This run uses the ASAP7 PDK with modified .lib files. The gates' delay, capacitance and power values were changed, so the results differ from those of the original ASAP7. The other PDK files (.lef, .gds, wire RC) are unchanged.

## src/rtl/fir_pkg.sv

```systemverilog
// Shared definitions for the serial FIR MAC sequencer: default widths,
// the FSM state encoding and the output saturation helper.
package fir_pkg;

  localparam int TAPS   = 6;
  localparam int BITS_I = 3;
  localparam int BITS_A = 16;
  localparam int BITS_X = 16;
  localparam int BITS_Y = 40;

  typedef enum logic {
    ST_IDLE = 1'b0,
    ST_MAC  = 1'b1
  } state_t;

  // Clamp an accumulator value to the signed range of a bits_x-wide sample.
  function automatic logic signed [BITS_Y-1:0] sat_clamp(
    input logic signed [BITS_Y-1:0] value,
    input int                       bits_x
  );
    logic signed [BITS_Y-1:0] hi;
    logic signed [BITS_Y-1:0] lo;
    hi = (BITS_Y'(1) << (bits_x - 1)) - BITS_Y'(1);
    lo = ~hi;
    if (value > hi) begin
      return hi;
    end else if (value < lo) begin
      return lo;
    end else begin
      return value;
    end
  endfunction

endpackage

```

## src/rtl/fir_delay_line.sv

```systemverilog
// TAPS-deep sample shift register. A load pushes din into slot 0 and moves
// every older sample one slot deeper; rd_idx selects one slot for the MAC.
// Indices at or beyond TAPS read as zero.
module fir_delay_line #(
  parameter int TAPS   = fir_pkg::TAPS,
  parameter int BITS_X = fir_pkg::BITS_X,
  parameter int IDX_W  = fir_pkg::BITS_I
) (
  input  logic              clk,
  input  logic              rst,
  input  logic              load,
  input  logic [BITS_X-1:0] din,
  input  logic [IDX_W-1:0]  rd_idx,
  output logic [BITS_X-1:0] dout
);

  localparam logic [IDX_W-1:0] IDX_LIMIT = IDX_W'(TAPS);

  logic [BITS_X-1:0] taps [TAPS];

  // Shift a new sample in on load; reset clears the whole history.
  // NOTE: this array is reset explicitly because filter outputs after reset
  // must see zero history; a plain storage RAM would normally be left unreset.
  always_ff @(posedge clk) begin
    if (rst) begin
      for (int i = 0; i < TAPS; i++) taps[i] <= '0;
    end else if (load) begin
      taps[0] <= din;
      for (int i = 1; i < TAPS; i++) taps[i] <= taps[i-1];
    end
  end

  assign dout = (rd_idx < IDX_LIMIT) ? taps[rd_idx] : '0;

endmodule

```

## src/rtl/fir_mac_sequencer.sv

```systemverilog
// Time-multiplexed serial FIR controller. Accepts one sample per handshake,
// then walks coef_addr 1..TAPS over an external combinational ROM,
// accumulating coef * x[TAPS-coef_addr], and emits one registered result.
// Optional build macro FIR_SAT_EN clamps y_out to the sample range.
module fir_mac_sequencer #(
  parameter int TAPS   = fir_pkg::TAPS,
  parameter int BITS_I = fir_pkg::BITS_I,
  parameter int BITS_A = fir_pkg::BITS_A,
  parameter int BITS_X = fir_pkg::BITS_X,
  parameter int BITS_Y = fir_pkg::BITS_Y
) (
  input  logic              clk,
  input  logic              rst,
  input  logic [BITS_X-1:0] x_in,
  input  logic              x_valid,
  output logic              x_ready,
  output logic [BITS_I-1:0] coef_addr,
  input  logic [BITS_A-1:0] coef,
  output logic [BITS_Y-1:0] y_out,
  output logic              y_valid,
  output logic              busy
);

  import fir_pkg::*;

  localparam int               PW         = BITS_X + BITS_A;
  localparam logic [BITS_I-1:0] FIRST_ADDR = BITS_I'(1);
  localparam logic [BITS_I-1:0] LAST_ADDR  = BITS_I'(TAPS);

  state_t state;
  state_t next_state;
  logic   accept;
  logic   last;

  logic [BITS_I-1:0]        tap_idx;
  logic [BITS_X-1:0]        tap_raw;
  logic signed [BITS_X-1:0] tap_s;
  logic signed [BITS_A-1:0] coef_s;
  logic signed [PW-1:0]     prod;
  logic signed [BITS_Y-1:0] prod_ext;
  logic signed [BITS_Y-1:0] acc;
  logic signed [BITS_Y-1:0] acc_next;
  logic signed [BITS_Y-1:0] result;

  // coef_addr 1 reads the oldest sample (slot TAPS-1), coef_addr TAPS the newest.
  assign tap_idx = LAST_ADDR - coef_addr;

  fir_delay_line #(
    .TAPS   (TAPS),
    .BITS_X (BITS_X),
    .IDX_W  (BITS_I)
  ) u_delay_line (
    .clk    (clk),
    .rst    (rst),
    .load   (accept),
    .din    (x_in),
    .rd_idx (tap_idx),
    .dout   (tap_raw)
  );

  assign tap_s    = tap_raw;
  assign coef_s   = coef;
  assign prod     = PW'(coef_s) * PW'(tap_s);
  assign prod_ext = {{(BITS_Y-PW){prod[PW-1]}}, prod};
  assign acc_next = acc + prod_ext;

`ifdef FIR_SAT_EN
  assign result = sat_clamp(acc_next, BITS_X);
`else
  assign result = acc_next;
`endif

  assign x_ready = (state == ST_IDLE);
  assign busy    = (state == ST_MAC);

  // State register.
  // NOTE: clocked state uses non-blocking assignments so every register
  // samples pre-edge values regardless of block ordering.
  always_ff @(posedge clk) begin
    if (rst) state <= ST_IDLE;
    else     state <= next_state;
  end

  // Next-state decode: accept in IDLE, finish after the last tap in MAC.
  // NOTE: every output gets a default first so no path infers a latch.
  always_comb begin
    next_state = state;
    accept     = 1'b0;
    last       = 1'b0;
    case (state)
      ST_IDLE: begin
        if (x_valid) begin
          accept     = 1'b1;
          next_state = ST_MAC;
        end
      end
      ST_MAC: begin
        if (coef_addr == LAST_ADDR) begin
          last       = 1'b1;
          next_state = ST_IDLE;
        end
      end
      default: next_state = ST_IDLE;
    endcase
  end

  // Datapath: ROM address stepping, accumulation and output register.
  always_ff @(posedge clk) begin
    if (rst) begin
      coef_addr <= '0;
      acc       <= '0;
      y_out     <= '0;
      y_valid   <= 1'b0;
    end else begin
      y_valid <= 1'b0;
      if (accept) begin
        acc       <= '0;
        coef_addr <= FIRST_ADDR;
      end else if (state == ST_MAC) begin
        acc <= acc_next;
        if (last) begin
          y_out     <= result;
          y_valid   <= 1'b1;
          coef_addr <= '0;
        end else begin
          coef_addr <= coef_addr + FIRST_ADDR;
        end
      end
    end
  end

endmodule

```

## config.mk

```make
export PLATFORM = asap7
export DESIGN_NAME = fir_mac_sequencer
export DESIGN_NICKNAME = d
export VERILOG_FILES = /design/src/rtl/fir_pkg.sv /design/src/rtl/fir_delay_line.sv /design/src/rtl/fir_mac_sequencer.sv
export SDC_FILE = /design/constraint.sdc
export NUM_CORES = 1
export LEC_CHECK = 0
export BUFFER_PORTS_ARGS = -buffer_cell BUFx2_ASAP7_75t_R
export CORE_ASPECT_RATIO = 1.2
export CORE_UTILIZATION = 38
export CORNER = TC
export CTS_BUF_LIST = BUFx8_ASAP7_75t_R
export CTS_CLUSTER_SIZE = 28
export DETAILED_ROUTE_END_ITERATION = 12
export HOLD_SLACK_MARGIN = 2.0
export PLACE_DENSITY_LB_ADDON = 0.15
export SYNTH_ARGS = -nofsm -noshare
export SYNTH_HDL_FRONTEND = slang
export SYNTH_SLANG_ARGS = --single-unit
export TC_NLDM_LIB_FILES = /design/modified/asap7sc7p5t_AO_RVT_TT_nldm_211120.lib /design/modified/asap7sc7p5t_INVBUF_RVT_TT_nldm_220122.lib /design/modified/asap7sc7p5t_OA_RVT_TT_nldm_211120.lib /design/modified/asap7sc7p5t_SIMPLE_RVT_TT_nldm_211120.lib /design/modified/asap7sc7p5t_SEQ_RVT_TT_nldm_220123.lib
```

## constraint.sdc

```tcl
# times in ps, capacitances in fF
create_clock -name clk -period 944 [get_ports clk]
set_input_delay 94.4 -clock clk [delete_from_list [all_inputs] [get_ports clk]]
set_output_delay 94.4 -clock clk [all_outputs]
set_load 2 [all_outputs]
```

## asap7_excerpts/config.mk

```make
# Excerpt of asap7/config.mk
# The design's config.mk overrides what is set with ?=.
export DONT_USE_CELLS          = *x1p*_ASAP7* *xp*_ASAP7*
export DONT_USE_CELLS          += SDF* ICG*
export IO_PLACER_H             ?= M4
export IO_PLACER_V             ?= M5
export MIN_ROUTING_LAYER       ?= M2
export MIN_CLK_ROUTING_LAYER   ?= M4
export MAX_ROUTING_LAYER       ?= M7
```

## asap7_excerpts/tech.lef

```lef
# Excerpt of asap7/lef/asap7_tech_1x_201209.lef
LAYER M1
  TYPE ROUTING ;
  DIRECTION VERTICAL ;
  PITCH 0.036 ;
  WIDTH 0.018 ;
END M1
LAYER M2
  TYPE ROUTING ;
  DIRECTION HORIZONTAL ;
  WIDTH 0.018 ;
  PITCH 0.045 0.036 ;
END M2
LAYER M3
  TYPE ROUTING ;
  DIRECTION VERTICAL ;
  PITCH 0.036 ;
  WIDTH 0.018 ;
END M3
LAYER M4
  TYPE ROUTING ;
  DIRECTION HORIZONTAL ;
  PITCH 0.048 ;
  WIDTH 0.024 ;
END M4
LAYER M5
  TYPE ROUTING ;
  DIRECTION VERTICAL ;
  PITCH 0.048 ;
  WIDTH 0.024 ;
END M5
LAYER M6
  TYPE ROUTING ;
  DIRECTION HORIZONTAL ;
  PITCH 0.064 ;
  WIDTH 0.032 ;
END M6
LAYER M7
  TYPE ROUTING ;
  DIRECTION VERTICAL ;
  PITCH 0.064 ;
  WIDTH 0.032 ;
  TYPE ROUTING ;
  DIRECTION VERTICAL ;
END M7
# Excerpt of asap7/lef/asap7sc7p5t_28_R_1x_220121a.lef
SITE asap7sc7p5t
  CLASS CORE ;
  SIZE 0.054 BY 0.270 ;
END asap7sc7p5t
```

## asap7_excerpts/setRC.tcl

```tcl
# Excerpt of asap7/setRC.tcl
# Resistance in kohm and capacitance in fF, per um of wire. Final timing uses extracted values instead.
set_layer_rc -layer M2 -resistance 4.62311E-02 -capacitance 1.84542E-01
set_layer_rc -layer M3 -resistance 3.63251E-02 -capacitance 1.53955E-01
set_layer_rc -layer M4 -resistance 2.03083E-02 -capacitance 1.89434E-01
set_layer_rc -layer M5 -resistance 1.93005E-02 -capacitance 1.71593E-01
set_layer_rc -layer M6 -resistance 1.18619E-02 -capacitance 1.76146E-01
set_layer_rc -layer M7 -resistance 1.25311E-02 -capacitance 1.47030E-01
set_wire_rc -signal -resistance 3.23151E-02 -capacitance 1.73323E-01
set_wire_rc -clock -resistance 5.13971E-02 -capacitance 1.44549E-01
```

## asap7_excerpts/modified/cells.lib

```liberty
/* modified .lib: these are not the original PDK's values */
/* Excerpt of the modified library that the flow read. It holds, for a selection of cell families,
   the type with the most total area after synthesis (run 1). It also covers part of the worst setup
   path after synthesis (run 1). Some of that path's arcs have their delay table, with only the
   index points near the path's slews and loads. Of an arc's conditions, only those that set its
   delay on the path are kept. The other tables are samples, cut to their first index points. All
   files have the units and conditions of the first. Other cells, attributes and tables are omitted.
   */
/* /design/modified/asap7sc7p5t_AO_RVT_TT_nldm_211120.lib (modified) */
library (asap7sc7p5t_AO_RVT_TT_nldm_211120) {
  delay_model : table_lookup;
  capacitive_load_unit (1,ff);
  leakage_power_unit : "1pW";
  time_unit : "1ps";
  voltage_unit : "1V";
  nom_voltage : 0.7;
  lu_table_template (delay_template_7x7_x1) {
    variable_1 : input_net_transition;
    variable_2 : total_output_net_capacitance;
  }
  cell (AO21x1_ASAP7_75t_R) {
    area : 0.08748;
    leakage_power () {
      value : 59.4532;
    }
    pin (Y) {
      direction : output;
      function : "(A1 * A2) + (B)";
      max_capacitance : 46.08;
      timing () {
        related_pin : "A1";
        timing_sense : positive_unate;
        timing_type : combinational;
        cell_fall (delay_template_7x7_x1) {
          index_1 ("10, 20, 40, 80");
          index_2 ("11.52, 23.04");
          values ( \
            "45.7811, 75.2992", \
            "48.3518, 77.8722", \
            "52.8706, 82.3923", \
            "59.2421, 88.8079" \
          );
        }
      }
    }
    pin (A1) {
      direction : input;
      capacitance : 0.695031;
      rise_capacitance : 0.695031;
      fall_capacitance : 0.684349;
    }
    pin (A2) {
      direction : input;
      capacitance : 0.712525;
      rise_capacitance : 0.712525;
      fall_capacitance : 0.712012;
    }
    pin (B) {
      direction : input;
      capacitance : 0.713421;
      rise_capacitance : 0.705637;
      fall_capacitance : 0.713421;
    }
  }
}
/* /design/modified/asap7sc7p5t_INVBUF_RVT_TT_nldm_220122.lib (modified) */
library (asap7sc7p5t_INVBUF_RVT_TT_nldm_211120) {
  lu_table_template (delay_template_7x7_x1) {
    variable_1 : input_net_transition;
    variable_2 : total_output_net_capacitance;
  }
  power_lut_template (power_template_7x7_x1) {
    variable_1 : input_transition_time;
    variable_2 : total_output_net_capacitance;
  }
  cell (BUFx2_ASAP7_75t_R) {
    area : 0.0729;
    leakage_power () {
      value : 92.7697;
    }
    pin (Y) {
      direction : output;
      function : "A";
      max_capacitance : 92.16;
      timing () {
        related_pin : "A";
        timing_sense : positive_unate;
        timing_type : combinational;
        cell_fall (delay_template_7x7_x1) {
          index_1 ("5, 10, 20, 40");
          index_2 ("5.76, 11.52, 23.04");
          values ( \
            "17.4073, 23.6982, 35.9409", \
            "18.5173, 24.8084, 37.0736", \
            "20.8101, 27.1675, 39.4267", \
            "25.1587, 31.4752, 43.6798" \
          );
        }
      }
    }
    pin (A) {
      direction : input;
      capacitance : 0.512908;
      rise_capacitance : 0.512908;
      fall_capacitance : 0.512861;
    }
  }
  cell (INVx1_ASAP7_75t_R) {
    area : 0.04374;
    leakage_power () {
      value : 24.0446;
    }
    pin (Y) {
      direction : output;
      function : "!A";
      max_capacitance : 46.08;
      timing () {
        related_pin : "A";
        timing_sense : negative_unate;
        timing_type : combinational;
        cell_rise (delay_template_7x7_x1) {
          index_1 ("5, 10, 20");
          index_2 ("1.44, 2.88");
          values ( \
            "9.74284, 15.4197", \
            "11.4997, 17.1398", \
            "15.1159, 20.953" \
          );
        }
      }
      internal_power () {
        related_pin : "A";
        rise_power (power_template_7x7_x1) {
          index_1 ("5, 10, 20");
          index_2 ("0.72, 1.44");
          values ( \
            "0.065651, 0.0673688", \
            "0.062768, 0.0643885", \
            "0.0617571, 0.0627815" \
          );
        }
      }
    }
    pin (A) {
      direction : input;
      capacitance : 0.762511;
      rise_capacitance : 0.762511;
      fall_capacitance : 0.762166;
    }
  }
}
/* /design/modified/asap7sc7p5t_OA_RVT_TT_nldm_211120.lib (modified) */
library (asap7sc7p5t_OA_RVT_TT_nldm_211120) {
  lu_table_template (delay_template_7x7_x1) {
    variable_1 : input_net_transition;
    variable_2 : total_output_net_capacitance;
  }
  cell (OA211x2_ASAP7_75t_R) {
    area : 0.11664;
    leakage_power () {
      value : 96.6521;
    }
    pin (Y) {
      direction : output;
      function : "(A1 * B * C) + (A2 * B * C)";
      max_capacitance : 92.16;
      timing () {
        related_pin : "B";
        timing_sense : positive_unate;
        timing_type : combinational;
        when : "(A1 * A2 * C)";
        cell_fall (delay_template_7x7_x1) {
          index_1 ("5, 10");
          index_2 ("1.44, 2.88");
          values ( \
            "24.2121, 26.9784", \
            "25.4164, 28.2059" \
          );
        }
      }
    }
    pin (A1) {
      direction : input;
      capacitance : 0.527139;
      rise_capacitance : 0.521773;
      fall_capacitance : 0.527139;
    }
    pin (A2) {
      direction : input;
      capacitance : 0.558261;
      rise_capacitance : 0.557983;
      fall_capacitance : 0.558261;
    }
    pin (B) {
      direction : input;
      capacitance : 0.425317;
      rise_capacitance : 0.425317;
      fall_capacitance : 0.418553;
    }
    pin (C) {
      direction : input;
      capacitance : 0.43681;
      rise_capacitance : 0.43681;
      fall_capacitance : 0.427524;
    }
  }
}
/* /design/modified/asap7sc7p5t_SIMPLE_RVT_TT_nldm_211120.lib (modified) */
library (asap7sc7p5t_SIMPLE_RVT_TT_nldm_211120) {
  lu_table_template (delay_template_7x7_x1) {
    variable_1 : input_net_transition;
    variable_2 : total_output_net_capacitance;
  }
  power_lut_template (power_template_7x7_x1) {
    variable_1 : input_transition_time;
    variable_2 : total_output_net_capacitance;
  }
  cell (AND2x2_ASAP7_75t_R) {
    area : 0.08748;
    leakage_power () {
      value : 56.9187;
    }
    pin (Y) {
      direction : output;
      function : "(A * B)";
      max_capacitance : 92.16;
      timing () {
        related_pin : "B";
        timing_sense : positive_unate;
        timing_type : combinational;
        cell_fall (delay_template_7x7_x1) {
          index_1 ("5, 10");
          index_2 ("1.44, 2.88");
          values ( \
            "14.8259, 17.2396", \
            "16.1444, 18.5714" \
          );
        }
      }
    }
    pin (A) {
      direction : input;
      capacitance : 0.488159;
      rise_capacitance : 0.488159;
      fall_capacitance : 0.474804;
    }
    pin (B) {
      direction : input;
      capacitance : 0.531585;
      rise_capacitance : 0.531285;
      fall_capacitance : 0.531585;
    }
  }
  cell (FAx1_ASAP7_75t_R) {
    area : 0.20412;
    leakage_power () {
      value : 78.5099;
    }
    pin (CON) {
      direction : output;
      function : "(!A * !B) + (!A * !CI) + (!B * !CI)";
      max_capacitance : 46.08;
      internal_power () {
        related_pin : "CI";
        when : "(!A * B)";
        rise_power (power_template_7x7_x1) {
          index_1 ("5, 10");
          index_2 ("0.72, 1.44");
          values ( \
            "0.202233, 0.203018", \
            "0.200802, 0.201493" \
          );
        }
      }
    }
    pin (SN) {
      direction : output;
      function : "(A * B * !CI) + (A * !B * CI) + (!A * B * CI) + (!A * !B * !CI)";
      max_capacitance : 46.08;
      timing () {
        related_pin : "B";
        timing_sense : non_unate;
        timing_type : combinational;
        cell_fall (delay_template_7x7_x1) {
          index_1 ("10, 20, 40, 80");
          index_2 ("2.88, 5.76");
          values ( \
            "48.1829, 80.8683", \
            "50.0561, 82.8343", \
            "53.7315, 86.3888", \
            "61.9949, 94.5384" \
          );
        }
      }
    }
    pin (A) {
      direction : input;
      capacitance : 1.95485;
      rise_capacitance : 1.95092;
      fall_capacitance : 1.95485;
    }
    pin (B) {
      direction : input;
      capacitance : 2.13648;
      rise_capacitance : 2.13557;
      fall_capacitance : 2.13648;
    }
    pin (CI) {
      direction : input;
      capacitance : 1.59907;
      rise_capacitance : 1.59676;
      fall_capacitance : 1.59907;
    }
  }
  cell (NAND2x1_ASAP7_75t_R) {
    area : 0.08748;
    leakage_power () {
      value : 34.6695;
    }
    pin (Y) {
      direction : output;
      function : "(!A) + (!B)";
      max_capacitance : 46.08;
      timing () {
        related_pin : "A";
        timing_sense : negative_unate;
        timing_type : combinational;
        cell_rise (delay_template_7x7_x1) {
          index_1 ("5, 10, 20");
          index_2 ("0.72, 1.44, 2.88");
          values ( \
            "10.3771, 13.3413, 19.1228", \
            "12.0925, 15.154, 20.9162", \
            "15.7507, 18.7545, 24.5881" \
          );
        }
      }
    }
    pin (A) {
      direction : input;
      capacitance : 1.0793;
      rise_capacitance : 1.0793;
      fall_capacitance : 1.03983;
    }
    pin (B) {
      direction : input;
      capacitance : 1.07946;
      rise_capacitance : 1.07784;
      fall_capacitance : 1.07946;
    }
  }
  cell (NOR2x1_ASAP7_75t_R) {
    area : 0.08748;
    leakage_power () {
      value : 53.3408;
    }
    pin (Y) {
      direction : output;
      function : "(!A * !B)";
      max_capacitance : 46.08;
      timing () {
        related_pin : "A";
        timing_sense : negative_unate;
        timing_type : combinational;
        cell_rise (delay_template_7x7_x1) {
          index_1 ("5, 10");
          index_2 ("0.72, 1.44");
          values ( \
            "8.64141, 11.2537", \
            "10.0414, 12.6743" \
          );
        }
      }
    }
    pin (A) {
      direction : input;
      capacitance : 1.16158;
      rise_capacitance : 1.11794;
      fall_capacitance : 1.16158;
    }
    pin (B) {
      direction : input;
      capacitance : 1.17993;
      rise_capacitance : 1.17993;
      fall_capacitance : 1.17706;
    }
  }
  cell (OR3x1_ASAP7_75t_R) {
    area : 0.08748;
    leakage_power () {
      value : 35.5631;
    }
    pin (Y) {
      direction : output;
      function : "(A) + (B) + (C)";
      max_capacitance : 46.08;
      timing () {
        related_pin : "A";
        timing_sense : positive_unate;
        timing_type : combinational;
        cell_fall (delay_template_7x7_x1) {
          index_1 ("5, 10, 20");
          index_2 ("0.72, 1.44, 2.88");
          values ( \
            "24.2011, 27.58, 33.1635", \
            "25.1785, 28.5584, 34.1242", \
            "27.8765, 31.2483, 36.8073" \
          );
        }
      }
    }
    pin (A) {
      direction : input;
      capacitance : 0.644745;
      rise_capacitance : 0.644745;
      fall_capacitance : 0.642459;
    }
    pin (B) {
      direction : input;
      capacitance : 0.602838;
      rise_capacitance : 0.5905;
      fall_capacitance : 0.602838;
    }
    pin (C) {
      direction : input;
      capacitance : 0.603149;
      rise_capacitance : 0.589661;
      fall_capacitance : 0.603149;
    }
  }
  cell (XNOR2x2_ASAP7_75t_R) {
    area : 0.16038;
    leakage_power () {
      value : 127.73;
    }
    pin (Y) {
      direction : output;
      function : "(A * B) + (!A * !B)";
      max_capacitance : 92.16;
      timing () {
        related_pin : "B";
        timing_sense : negative_unate;
        timing_type : combinational;
        when : "!A";
        cell_fall (delay_template_7x7_x1) {
          index_1 ("10, 20");
          index_2 ("1.44, 2.88");
          values ( \
            "32.4079, 35.7026", \
            "34.7968, 38.1135" \
          );
        }
      }
    }
    pin (A) {
      direction : input;
      capacitance : 1.00183;
      rise_capacitance : 0.997445;
      fall_capacitance : 1.00183;
    }
    pin (B) {
      direction : input;
      capacitance : 0.968558;
      rise_capacitance : 0.968558;
      fall_capacitance : 0.860843;
    }
  }
}
/* /design/modified/asap7sc7p5t_SEQ_RVT_TT_nldm_220123.lib (modified) */
library (asap7sc7p5t_SEQ_RVT_TT_nldm_220123) {
  lu_table_template (delay_template_7x7) {
    variable_1 : input_net_transition;
    variable_2 : total_output_net_capacitance;
  }
  power_lut_template (passive_power_template_7x1) {
    variable_1 : input_transition_time;
  }
  cell (DFFHQNx1_ASAP7_75t_R) {
    area : 0.2916;
    leakage_power () {
      value : 124.058;
    }
    pin (QN) {
      direction : output;
      function : "IQN";
      max_capacitance : 46.08;
      timing () {
        related_pin : "CLK";
        timing_sense : non_unate;
        timing_type : rising_edge;
        cell_rise (delay_template_7x7) {
          index_1 ("5, 10");
          index_2 ("2.88, 5.76");
          values ( \
            "46.562, 56.9419", \
            "47.9137, 58.2922" \
          );
        }
      }
    }
    pin (CLK) {
      direction : input;
      capacitance : 0.588673;
      rise_capacitance : 0.588339;
      fall_capacitance : 0.588673;
      internal_power () {
        when : "(!D * !QN)";
        fall_power (passive_power_template_7x1) {
          index_1 ("5, 10");
          values ( \
            "0.350041, 0.347947" \
          );
        }
      }
    }
    pin (D) {
      direction : input;
      capacitance : 0.692939;
      rise_capacitance : 0.692939;
      fall_capacitance : 0.689075;
    }
    ff (IQN,IQNN) {
      clocked_on : "CLK";
      next_state : "!D";
    }
  }
}
```

# results with the modified .lib
* Word-level counts from Yosys, hierarchy flattened
Memories as Yosys holds them, arrays and structs flattened.
Cells that the tools add are included.
** Word-level totals
- Register bits :: 85
- Bits in writable memories :: 96
- Memories :: 1
- Latch bits :: 0
- Input bits :: 35
- Bits in read-only memories :: 0
- Output and inout bits :: 46
** Cells by class
- Add/subtract/negate cells :: 3
- Multiplexer cells :: 22
- Div/mod/pow operators :: 0
- Multipliers :: 1
- Eq/ne operators :: 1
- Shift-type cells :: 0
- Bitwise operators :: 8
- $lt $le $gt $ge :: 1
- Reduce and logical (&&, ||, !) cells :: 4
** Memory list
- u_delay_line.taps :: words 6, bits a word 16, read ports 6, clocked after memory_dff 0, write ports 6, line fir_delay_line.sv:19 : logic [BITS_X-1:0] taps [TAPS];
** Operators with widths (number)
- 16-bit two-way mux :: 7
- 40-bit by 32-bit adder with 40-bit output :: 1
- 16-bit by 16-bit multiplier with 32-bit output :: 1
- 1-bit two-way mux :: 13
- 1-bit OR :: 6
- 3-bit by 1-bit adder with 3-bit output (second input constant) :: 1
- 3-bit == test (second input constant) :: 1
- 3-bit < comparator (second input constant) :: 1
- 3-bit two-way mux :: 1
- 3-bit AND reduction :: 1
- 3-bit OR reduction :: 1
- 3-bit subtractor (first input constant) :: 1
- 1-bit NOT :: 2
- 1-bit case mux with 2 select lines :: 1
- 2-bit nonzero test :: 1
- 2-bit OR reduction :: 1

* Depth between registers and ports, before layout
Gate-level depths: netlist (run 1).
- Depth after elaboration :: 6
- Depth in mapped cells :: 37
- Depth with buffers taken out :: 29

* Modules after synthesis
Synthesis (run 1) repeated with hierarchy kept, for this count alone.
** Unflattened totals
- Cell total of the unflattened synthesis :: 2593
- Area total of the unflattened synthesis :: 295.026 um^2
** By module, submodules not included
- fir_mac_sequencer :: cells an instance 2031, area each 226.704 um^2, sequential area each 24.786 um^2, times used 1
- fir_delay_line :: cells an instance 562, area each 68.322 um^2, sequential area each 27.994 um^2, times used 1

* Worst setup path after synthesis (run 1)
Ideal clock, no wire load.
- Path type :: register to register
- Start point :: register coef_addr[0]
- End point :: register acc[39]
- Setup slack :: 55.0 ps
- Required time :: 939.5 ps
- Clock period less this slack :: 889.0 ps
- Library setup time :: 4.5 ps
- Stages on the path, launching flop included :: 27
- Path buffers :: 3
- Arrival :: 884.4 ps
- Cell sequence :: DFFHQNx1 > OR2x2 > XNOR2x2 > BUFx2 > BUFx2 > OR3x1 > AND2x2 > XOR2x2 > XOR2x2 > AND2x2 > BUFx2 > AO21x1 > FAx1 > FAx1 > FAx1 > INVx1 > FAx1 > OR2x2 > MAJx2 > MAJx2 > MAJx2 > OR3x1 > AND3x1 > OR3x1 > OA211x2 > XNOR2x1 > OA211x2
** Between the ends
- Cells in the longest elaborated chain, start to end :: 5
- Elaborated cells between the ends (all ways) :: 6
- Classes of those cells :: 2 x add/sub; 1 x mul; 1 x order compare; 1 x mux; 1 x memory
** RTL lines
- start, declared :: line fir_mac_sequencer.sv:17 : output logic [BITS_I-1:0] coef_addr,
- start signal, assigned :: line fir_mac_sequencer.sv:126 : coef_addr <= coef_addr + FIRST_ADDR;
- 3-bit subtractor (*) :: line fir_mac_sequencer.sv:46 : assign tap_idx = LAST_ADDR - coef_addr;
- memory 6 x 16 bit / 3-bit < comparator (equally long branches)
- 16-bit two-way mux (*) :: line fir_delay_line.sv:33 : assign dout = (rd_idx < IDX_LIMIT) ? taps[rd_idx] : '0;
- 16-bit by 16-bit multiplier with 32-bit output (*) :: line fir_mac_sequencer.sv:63 : assign prod = PW'(coef_s) * PW'(tap_s);
- 40-bit by 32-bit adder with 40-bit output (*) :: line fir_mac_sequencer.sv:65 : assign acc_next = acc + prod_ext;
- end signal, assigned :: line fir_mac_sequencer.sv:120 : acc <= acc_next;
- end, declared :: line fir_mac_sequencer.sv:41 : logic signed [BITS_Y-1:0] acc;
Every way passes the cells marked *; elsewhere a longest branch is shown, timed or not.
A chain may end at the register's enable or synchronous reset.

* Final worst setup path (run 1)
- Start point :: register coef_addr[1]
- End point :: register acc[39]
The elaborated chain is that of the path after synthesis.

* Use of the excerpt's cells after synthesis (run 1)
** Cells by type
- FAx1 :: number 294, total area 60.011 um^2
- DFFHQNx1 :: number 181, total area 52.780 um^2
- INVx1 :: number 557, total area 24.363 um^2
- XNOR2x2 :: number 119, total area 19.085 um^2
- NAND2x1 :: number 188, total area 16.446 um^2
- AND2x2 :: number 175, total area 15.309 um^2
- OA211x2 :: number 101, total area 11.781 um^2
- BUFx2 :: number 142, total area 10.352 um^2
- OR3x1 :: number 77, total area 6.736 um^2
- AO21x1 :: number 47, total area 4.112 um^2
- NOR2x1 :: number 42, total area 3.674 um^2
- other types (28) :: number 528, total area 65.071 um^2
- all cells :: number 2451, total area 289.719 um^2

* Cell delays on the worst setup path before layout (run 1)
Ideal clock, no wire load.
** Launch
- Path type :: register to register
- Clock arrival at the launching flip-flop :: 0.0 ps
** Arcs
- DFFHQNx1 :: pins CLK->QN, transitions rise->rise, input transition 0.0 ps, fanout 6, output load 3.41 fF, arc delay 47.1 ps, output arrival 47.1 ps
- OR2x2 :: pins A->Y, transitions rise->rise, input transition 32.4 ps, fanout 2, output load 2.52 fF, arc delay 28.3 ps, output arrival 75.4 ps
- XNOR2x2 :: pins B->Y, transitions rise->fall, input transition 15.1 ps, fanout 2, output load 1.11 fF, arc delay 32.9 ps, output arrival 108.3 ps
- BUFx2 :: pins A->Y, transitions fall->fall, input transition 9.9 ps, fanout 10, output load 8.28 fF, arc delay 21.3 ps, output arrival 129.5 ps
- BUFx2 :: pins A->Y, transitions fall->fall, input transition 20.7 ps, fanout 10, output load 6.24 fF, arc delay 21.5 ps, output arrival 151.0 ps
- OR3x1 :: pins A->Y, transitions fall->fall, input transition 16.5 ps, fanout 3, output load 1.57 fF, arc delay 30.8 ps, output arrival 181.8 ps
- AND2x2 :: pins A->Y, transitions fall->fall, input transition 16.6 ps, fanout 7, output load 6.01 fF, arc delay 25.7 ps, output arrival 207.6 ps
- XOR2x2 :: pins A->Y, transitions fall->rise, input transition 19.4 ps, fanout 2, output load 2.08 fF, arc delay 35.1 ps, output arrival 242.6 ps
- XOR2x2 :: pins B->Y, transitions rise->fall, input transition 14.1 ps, fanout 1, output load 0.53 fF, arc delay 24.3 ps, output arrival 267.0 ps
- AND2x2 :: pins B->Y, transitions fall->fall, input transition 8.1 ps, fanout 1, output load 0.51 fF, arc delay 14.1 ps, output arrival 281.1 ps
- BUFx2 :: pins A->Y, transitions fall->fall, input transition 5.5 ps, fanout 10, output load 9.82 fF, arc delay 22.0 ps, output arrival 303.0 ps
- AO21x1 :: pins A1->Y, transitions fall->fall, input transition 24.0 ps, fanout 7, output load 14.77 fF, arc delay 57.6 ps, output arrival 360.6 ps
- [... 4 more ...]
- INVx1 :: pins A->Y, transitions fall->rise, input transition 19.9 ps, fanout 1, output load 2.14 fF, arc delay 17.9 ps, output arrival 607.7 ps
- FAx1 :: pins B->SN, transitions rise->fall, input transition 23.0 ps, fanout 4, output load 3.97 fF, arc delay 63.0 ps, output arrival 670.8 ps
- OR2x2 :: pins B->Y, transitions fall->fall, input transition 51.7 ps, fanout 1, output load 1.03 fF, arc delay 32.6 ps, output arrival 703.4 ps
- MAJx2 :: pins C->Y, transitions fall->fall, input transition 10.5 ps, fanout 1, output load 1.03 fF, arc delay 17.0 ps, output arrival 720.4 ps
- MAJx2 :: pins C->Y, transitions fall->fall, input transition 7.0 ps, fanout 1, output load 1.03 fF, arc delay 16.3 ps, output arrival 736.7 ps
- MAJx2 :: pins C->Y, transitions fall->fall, input transition 7.1 ps, fanout 2, output load 1.21 fF, arc delay 16.6 ps, output arrival 753.3 ps
- OR3x1 :: pins C->Y, transitions fall->fall, input transition 7.2 ps, fanout 1, output load 0.54 fF, arc delay 25.9 ps, output arrival 779.2 ps
- AND3x1 :: pins C->Y, transitions fall->fall, input transition 10.2 ps, fanout 2, output load 1.25 fF, arc delay 14.9 ps, output arrival 794.1 ps
- OR3x1 :: pins A->Y, transitions fall->fall, input transition 9.1 ps, fanout 1, output load 0.42 fF, arc delay 23.6 ps, output arrival 817.7 ps
- OA211x2 :: pins B->Y, transitions fall->fall, input transition 9.3 ps, fanout 1, output load 1.57 fF, arc delay 25.5 ps, output arrival 843.2 ps
- XNOR2x1 :: pins A->Y, transitions fall->fall, input transition 11.1 ps, fanout 2, output load 1.19 fF, arc delay 19.3 ps, output arrival 862.5 ps
- OA211x2 :: pins A2->Y, transitions fall->fall, input transition 13.2 ps, fanout 1, output load 0.69 fF, arc delay 21.9 ps, output arrival 884.4 ps
** At the end point
- Arrival :: 884.4 ps
- Required time :: 939.5 ps
- Setup slack :: 55.0 ps

# results with the modified .lib
==> results of run 1 <==
## kinds of logic after synthesis
family          share of synthesized area [%]
simple gates                             20.0
compound gates                           15.7
buf+inv                                  12.2
xor+xnor                                 10.3
flops                                    18.2
fa+ha+maj                                23.6
## area by class of cell
type,instances,area (um2)
multi-input cells,1565,202
fillers,3805,453
clock buffers,17,2.97
flip-flops and latches,181,52.8
inverters,558,24.4
repair buffers,106,8.22
well taps,278,8.11
clock inverters,15,3.11
## sequential cells by signal (all words and copies together) (netlist names)
signal and cells:
acc 40, busy 1, coef_addr 3, u_delay_line.taps 96, y_out 40, y_valid 1
## routing by layer
metal / global-route usage [%] / vias to the layer above / share of wire, %
M7: 0 / - / 0
M6: 0 / 0 / 0
M5: 1.46 / 0 / 1.6
M4: 1.41 / 88 / 6.4
M3: 19.0 / 808 / 51
M2: 22.8 / 11200 / 41
M1: - / 6875 / -
## worst paths after layout
check,from,end,slack [ps],cells past startpoint
hold reg to reg,u_delay_line.taps[0][8],u_delay_line.taps[1][8],39,1
setup / recovery,coef_addr[1],acc[39],62,24
hold / removal,u_delay_line.taps[0][8],u_delay_line.taps[1][8],39,1
setup reg to reg,coef_addr[1],acc[39],62,24
## power by group
part | internal, mW | switching, mW | leakage (nW)
Clock | 0.0497 | 0.118 | 3.77
Combinational | 0.0849 | 0.158 | 116
Sequential | 0.144 | 0.00691 | 21.6
Total | 0.279 | 0.283 | 141
## through the flow
stage	power, mW	std cells	utilization, %
after CTS	0.566	2720	39.9
after floorplan	0.374	2451	-
after global routing	0.584	2720	39.9
final	0.562	2720	39.9
after detailed placement	0.399	2688	39.1
after global placement	0.399	2688	39.1
## cells in the mapped netlist (all sizes together) (6+ instances only)
cell type  number  area share, %
NOR3            8           0.44
OR3            77            2.3
OA211         101            4.1
AO22           27            1.2
AND3           67            2.0
XNOR2         123            6.8
INV           558            8.4
OA31            6           0.45
AO21           48            1.5
AOI21          33            1.3
OAI21          10           0.40
BUF           147            3.8
OR4             6           0.21
AND2          175            5.3
DFFHQN        181             18
NAND2         188            5.7
XOR2           62            3.4
OAI22          72            3.6
OA21           62            2.2
NOR2           44            1.4
AND4            7           0.25
FA            294             21
MAJ            64            2.9
OR2            70            2.1
==> reports/metrics.csv, run 1 <==
metric;value;unit
status;finished clean;
clock_latency;45;ps
wl_m3;3330;um
cts_setup_buffers;0;
clk_path_buf_depth;2;
crit_fanout;60;
setup_tns;0;ps
synth-seq-area-share;18.2;%
grt_max_degree;62;
start_kind;flip-flop;
fin_crit_sh;93.4;%
grt_pass1_vias;18300;
ios;81;
cp.required;985;ps
post_cts_resized;0;
cts_tree;built;
crit_buf_inv;4;
start_util;38.4;%
fin_crit;882;ps
drtIter0Drc;404;
skew;5.26;ps
viasPerCell;6.98;
path_cells;BUFx6f, OR2x2, XNOR2x2, OR3x1, AND2x2, OR2x2, NAND2x1, AO21x1, XNOR2x2, FAx1, BUFx3, FAx1, FAx1, INVx1, FAx1, XOR2x2, AND2x2, INVx1, OR3x1, OR3x1, OR3x1, OA211x2, XNOR2x1, OA211x2;
drc;0;
ys_ff_latch;181;
critical_path_class;flip-flop to flip-flop;
clkSinkCount;181;
worst_slack;62.1;ps
grt_usage;9.22;%
wl;6590;um
drt_pass1_iterations;5;
num_rows;111;
hold_viol;0;
vdd_ir_drop_max;0.00105;V
drive_gt1_share;33.3;%
core;754;um2
endpoint_kind;flip-flop;
ant_nets;0;
powerDensity;1870;nW/um2
wl_m2;2730;um
max_stage_delay;83;ps
async_flop_share;0;%
synth_area_per_cell;0.118;um2
grt_pass1_wl;10200;um
dr_total_vias;19000;
worstPathArrival;923;ps
ys.flop_type;DFFHQNx1;
wl_per_cell;2.42;um
dpl_worst_slack;61.4;ps
cts_hold_buffers;0;
synthCells;2451;
grt_overflow;0;
hold_ws;39.0;ps
max_freq;1.13;GHz
place_area;295;um2
synthesis.nets;2780;
diodes;0;
layout_common_cells;557 x INVx1, 294 x FAx1, 188 x NAND2x1;
worstMarginPinSlew;211;ps
drv_cap;0;
gp_congestion;0.648;
yosys_warnings;3;
nNetsFinal;2758;
setup_viol;0;
cts_max_level;4;
numCtsBuffers;17;
yosys.cell_types.count;39;
drv_slew;0;
rsz0062_at_grt;false;
root_buffer;BUFx8;
die_x;27.2;um
io_buffers;80;
crit_slowest_cell;FAx1;
m4RoutedLength;420;um
die_h;32.2;um
dp_hpwl;5130;um
area_delta_synth_final;3.99;%
dieArea;877;um2
p_leak;141;nW
syn_area;290;um2
final_common_cell;INVx1;
final_area;301;um2
path_clk_slew;15;ps
hold_class;flip-flop to flip-flop;
slew_headroom;34.1;%
path_delay_family;simple AND/OR/NAND/NOR gates;
No activity file was read; power rests on OpenSTA's default activity.
==> inputs of run 2 (changes only) <==
- CAP_MARGIN: default -> 40
- CTS_BUF_LIST: BUFx8_ASAP7_75t_R -> default
# results with the modified .lib
==> run 2 against run 1 <==
Against the previous run: non-clock buffer count increased by 5; sequential power hardly changed; die area is the same; combinational power barely moved; power is 12% higher; worst setup slack got worse by 5.3 ps; sequential cell count did not move; clock skew up 2.4 ps; critical path type unchanged; critical endpoint unchanged; largest cell class unchanged.
==> reports/metrics.csv, run 2 (same netlist as run 1, synthesis figures left out) <==
metric;value;unit;change
max_freq;1.13;GHz;about the same
power_frac_clock;36.7;%;was 29.8%
p_leak;148;nW;was 141 nW
wl_per_cell;2.41;um;was 2.42 um
switching_power;0.288;mW;was 0.283 mW
ant_nets;0;;unchanged
cts_max_level;4;;unchanged
status;finished clean;;unchanged
wl_m2;2760;um;was 2730 um
gp_congestion;0.648;;unchanged
power_frac_seq;24.3;%;was 26.9%
powerDensity;2050;nW/um2;was 1870 nW/um2
numCtsBuffers;17;;unchanged
grt_overflow;0;;unchanged
worstMarginPinSlew;214;ps;was 211 ps
hold_start;u_delay_line.taps[0][13];;was u_delay_line.taps[0][8]
start_kind;flip-flop;;unchanged
post_cts_resized;0;;unchanged
wl_m3;3310;um;was 3330 um
switching_share;46.0;%;was 50.4%
cts_tree;built;;unchanged
drc;0;;unchanged
dp_hpwl;5150;um;was 5130 um
die_h;32.2;um;unchanged
grt_pass1_vias;18200;;was 18.3k
nNetsFinal;2763;;was 2758
path_clk_slew;16;ps;was 15 ps
root_buffer;BUFx8;;unchanged
crit_fanout;60;;unchanged
rsz0062_at_grt;false;;unchanged
drive_gt1_share;33.4;%;was 33.3%
drv_slew;0;;unchanged
hold_class;flip-flop to flip-flop;;unchanged
largest_reg_flops;96;;unchanged
hold_viol;0;;unchanged
clk_path_buf_depth;2;;unchanged
critical_path_class;flip-flop to flip-flop;;unchanged
worstPathArrival;933;ps;was 923 ps
die_x;27.2;um;unchanged
cts_hold_buffers;0;;unchanged
reg.largest.list;u_delay_line.taps x96, acc x40, y_out x40;;unchanged
slew_headroom;33.1;%;was 34.1%
core;754;um2;unchanged
drtIter0Drc;331;;was 404
dr_total_vias;19000;;about the same
grt_pass1_wl;10100;um;was 10200 um
grt_usage;9.17;%;was 9.22%
endpoint_kind;flip-flop;;unchanged
io_buffers;80;;unchanged
fin_crit;887;ps;was 882 ps
area_delta_synth_final;5.64;%;was 3.99%
intPower;0.339;mW;was 0.279 mW
clkSinkCount;181;;unchanged
fin_crit_sh;94.0;%;was 93.4%
cts_setup_buffers;0;;unchanged
drv_cap;0;;unchanged
pwr-share-comb;39.0;%;was 43.3%
rr_startpoint;coef_addr[1];;unchanged
grt_max_degree;61;;was 62
drt_pass1_iterations;4;;was 5
max_flop_register;u_delay_line.taps;;unchanged
final_common_cell;INVx1;;unchanged
layout_common_cells;557 x INVx1, 294 x FAx1, 188 x NAND2x1;;unchanged
viasPerCell;6.99;;was 6.98
m4RoutedLength;411;um;was 420 um
vdd_ir_drop_max;0.00143;V;was 0.00105 V
worst_slack;56.8;ps;was 62.1 ps
cp.required;990;ps;was 985 ps
setup_viol;0;;unchanged
clock_latency;54;ps;was 45 ps
crit_start;coef_addr[1];;unchanged
dpl_worst_slack;59.0;ps;was 61.4 ps
num_rows;111;;unchanged
start_util;38.4;%;unchanged
ios;81;;unchanged
skew;7.65;ps;was 5.26 ps
diodes;0;;unchanged
setup_tns;0;ps;unchanged
dieArea;877;um2;unchanged
wl;6570;um;was 6590 um
[run 2: critical path: stages, from the launching register on]
cell	delay, ps
DFFHQNx2	45
BUFx6f	24
OR2x2	34
XNOR2x2	58
OR3x1	79
AND2x2	39
OR2x2	27
NAND2x1	15
AO21x1	19
XNOR2x2	54
FAx1	23
BUFx3	28
FAx1	44
FAx1	30
INVx1	18
FAx1	84
XOR2x2	50
AND2x2	21
INVx1	11
OR3x1	30
OR3x1	32
OR3x1	26
OA211x2	23
XNOR2x1	20
OA211x2	22
[run 2: power by group through the flow]
stage	Combinational, mW	Clock, mW	Sequential (mW)
after floorplan	0.220	0	0.154
after global placement	0.243	0	0.156
after detailed placement	0.245	0	0.156
after CTS	0.246	0.233	0.152
after global routing	0.257	0.240	0.152
final	0.245	0.230	0.152
[run 2: worst paths after layout]
check | to | slack (ps) | cells past startpoint
worst max-delay path | acc[39] | 57 | 24
worst min-delay path | u_delay_line.taps[1][13] | 38 | 1
worst max register to register | acc[39] | 57 | 24
worst min register to register | u_delay_line.taps[1][13] | 38 | 1
[run 2: cell type report]
type | count | area (um2)
Sequential cell | 181 | 52.8
Timing Repair Buffer | 111 | 10.2
Inverter | 558 | 24.4
Clock inverter | 11 | 2.38
Clock buffer | 21 | 6.47
Tap cell | 278 | 8.11
Fill cell | 3763 | 448
Multi-Input combinational cell | 1565 | 202
[run 2: per-layer routing]
layer	up-vias	global-route usage, %	part of all wire, %
M7	-	0	0
M6	0	0	0
M5	0	1.31	1.3
M4	73	1.34	6.3
M3	853	18.8	50
M2	11200	23.0	42
M1	6890	-	-
[run 2: metrics by stage]
step | cells | area, um2 | util, % | power, mW | hold WS (ps)
after floorplan | 2451 | 290 | - | 0.374 | 38.2
after global placement | 2688 | 295 | 39.1 | 0.399 | 39.0
after detailed placement | 2693 | 297 | 39.4 | 0.401 | 39.4
after CTS | 2725 | 306 | 40.6 | 0.632 | 39.0
after global routing | 2725 | 306 | 40.6 | 0.650 | 39.3
final | 2725 | 306 | 40.6 | 0.627 | 37.9
==> inputs of run 3 (changes only) <==
==> constraint.sdc (replaced) <==
# times in ps, capacitances in fF
create_clock -name clk -period 944 [get_ports clk]
set_input_delay 0 -clock clk [delete_from_list [all_inputs] [get_ports clk]]
set_output_delay 0 -clock clk [all_outputs]
set_load 2 [all_outputs]
# results with the modified .lib
==> run 3 against run 2 <==
Against the previous run: power up 0.22%; worst setup slack better by 21 ps; register-to-register slack gained 21 ps; cell count grew 3.0%; global-route usage increased by 0.20 points; via count grew 1.5%; sequential power barely moved; critical path depth grew 4; critical path type unchanged; largest power group unchanged.
==> reports/metrics.csv, run 3 (same netlist as run 1, synthesis figures left out) <==
metric;value;unit;change
status;finished clean;;unchanged
dieArea;877;um2;unchanged
vdd_ir_drop_max;0.00155;V;was 0.00143 V
slew_headroom;36.0;%;was 33.1%
wl_m3;3460;um;was 3310 um
hold_class;input pin to flip-flop;;was flip-flop to flip-flop
max_stage_delay;80;ps;was 84 ps
cts_max_level;4;;unchanged
grt_usage;9.37;%;was 9.17%
start_kind;flip-flop;;unchanged
diodes;0;;unchanged
m4RoutedLength;406;um;was 411 um
rsz0062_at_grt;false;;unchanged
grt_max_degree;89;;was 61
skew;10.2;ps;was 7.65 ps
area_delta_synth_final;7.53;%;was 5.64%
fin_crit;866;ps;was 887 ps
start_util;38.4;%;unchanged
fillers;3839;;was 3763
grt_pass1_wl;10300;um;was 10100 um
dp_hpwl;5200;um;was 5150 um
numCtsBuffers;17;;unchanged
crit_fanout;88;;was 60
ios;81;;unchanged
gp_congestion;0.583;;was 0.648
drtIter0Drc;342;;was 331
dr_total_vias;19300;;was 19.0k
nNetsFinal;2845;;was 2763
cp.required;983;ps;was 990 ps
drv_slew;0;;unchanged
root_buffer;BUFx8;;unchanged
wl_per_cell;2.38;um;was 2.41 um
die_x;27.2;um;unchanged
core;754;um2;unchanged
clk_path_buf_depth;2;;unchanged
drive_gt1_share;35.5;%;was 33.4%
crit_slowest_cell;FAx1;;unchanged
crit_buf_inv;9;;was 4
seq_area;52.8;um2;unchanged
path_delay_family;buffers and inverters;;was simple AND/OR/NAND/NOR gates
fin_util;41.3;%;was 40.6%
max_freq;1.15;GHz;was 1.13 GHz
grt_pass1_vias;18600;;was 18.2k
clock_latency;55;ps;was 54 ps
setup_viol;0;;unchanged
drc;0;;unchanged
num_rows;111;;unchanged
worstPathArrival;905;ps;was 933 ps
path_clk_slew;12;ps;was 16 ps
critical_path_class;flip-flop to flip-flop;;unchanged
max_flop_register;u_delay_line.taps;;unchanged
final_area;312;um2;was 306 um2
cts_tree;built;;unchanged
clkSinkCount;181;;unchanged
wl;6670;um;was 6570 um
layout_common_cells;557 x INVx1, 294 x FAx1, 188 x NAND2x1;;unchanged
viasPerCell;6.89;;was 6.99
io_buffers;80;;unchanged
multi_input_area;202;um2;unchanged
reg.largest.list;u_delay_line.taps x96, acc x40, y_out x40;;unchanged
setup_tns;0;ps;unchanged
fin_crit_sh;91.8;%;was 94.0%
final_common_cell;INVx1;;unchanged
die_h;32.2;um;unchanged
grt_overflow;0;;unchanged
wl_m2;2710;um;was 2760 um
ant_nets;0;;unchanged
place_area;297;um2;about the same
drv_cap;0;;unchanged
endpoint_kind;flip-flop;;unchanged
worstMarginPinSlew;205;ps;was 214 ps
hold_viol;0;;unchanged
crit_top_cell;INVx1;;
largest_reg_flops;96;;unchanged
powerDensity;2020;nW/um2;was 2050 nW/um2
p_leak;151;nW;was 148 nW
drt_pass1_iterations;4;;unchanged
-- run 3: power by group --
group / total, mW / switching (mW) / internal (mW)
Sequential: 0.152 / 0.00666 / 0.145
Combinational: 0.250 / 0.161 / 0.0892
Clock: 0.226 / 0.128 / 0.0980
-- run 3: final timing paths --
path,to,startpoint,cells past startpoint,slack [ps]
max reg2reg,acc[37],coef_addr[1],28,78
min reg2reg,u_delay_line.taps[1][15],u_delay_line.taps[0][15],1,38
min,u_delay_line.taps[0][4],x_in[4],6,6
max,acc[37],coef_addr[1],28,78
-- run 3: layout make-up --
class	instances	area share, %
Inverter	558	7.84
Timing Repair Buffer	193	5.08
Sequential cell	181	17.0
Clock buffer	19	1.87
Tap cell	278	2.60
Multi-Input combinational cell	1565	64.7
Clock inverter	13	0.941
-- run 3: timing repair --
action                    in CTS  in global routing
resized for setup              0                  0
hold buffers                  85                  0
hold endpoints to repair      41                  0
setup buffers                  0                  0
-- run 3: layer usage --
layer	global-route usage (%)	part of all wire (%)	up-vias
M1	-	-	7050
M2	22.6	41	11400
M3	20.0	52	795
M4	1.47	6.1	78
M5	1.19	1.4	0
M6	0	0	0
M7	0	0	-
-- run 3: per-stage QoR --
step | hold WS (ps) | power (mW) | worst slack, ps | cells
6_report | 5.53 | 0.629 | 77.7 | 2807
5_1_grt | 3.40 | 0.651 | 37.6 | 2807
4_1_cts | 2.65 | 0.633 | 75.7 | 2807
3_5_place_dp | 16.7 | 0.402 | 78.1 | 2690
3_3_place_gp | 16.6 | 0.400 | 82.1 | 2686
2_1_floorplan | 5.89 | 0.374 | 55.0 | 2451
-- run 3: tightest hold or removal path, cell delays in order --
cell and delay (ps):
BUFx2 10, BUFx2 10, BUFx2 10, BUFx2 10, AO22x1 14, BUFx2 11
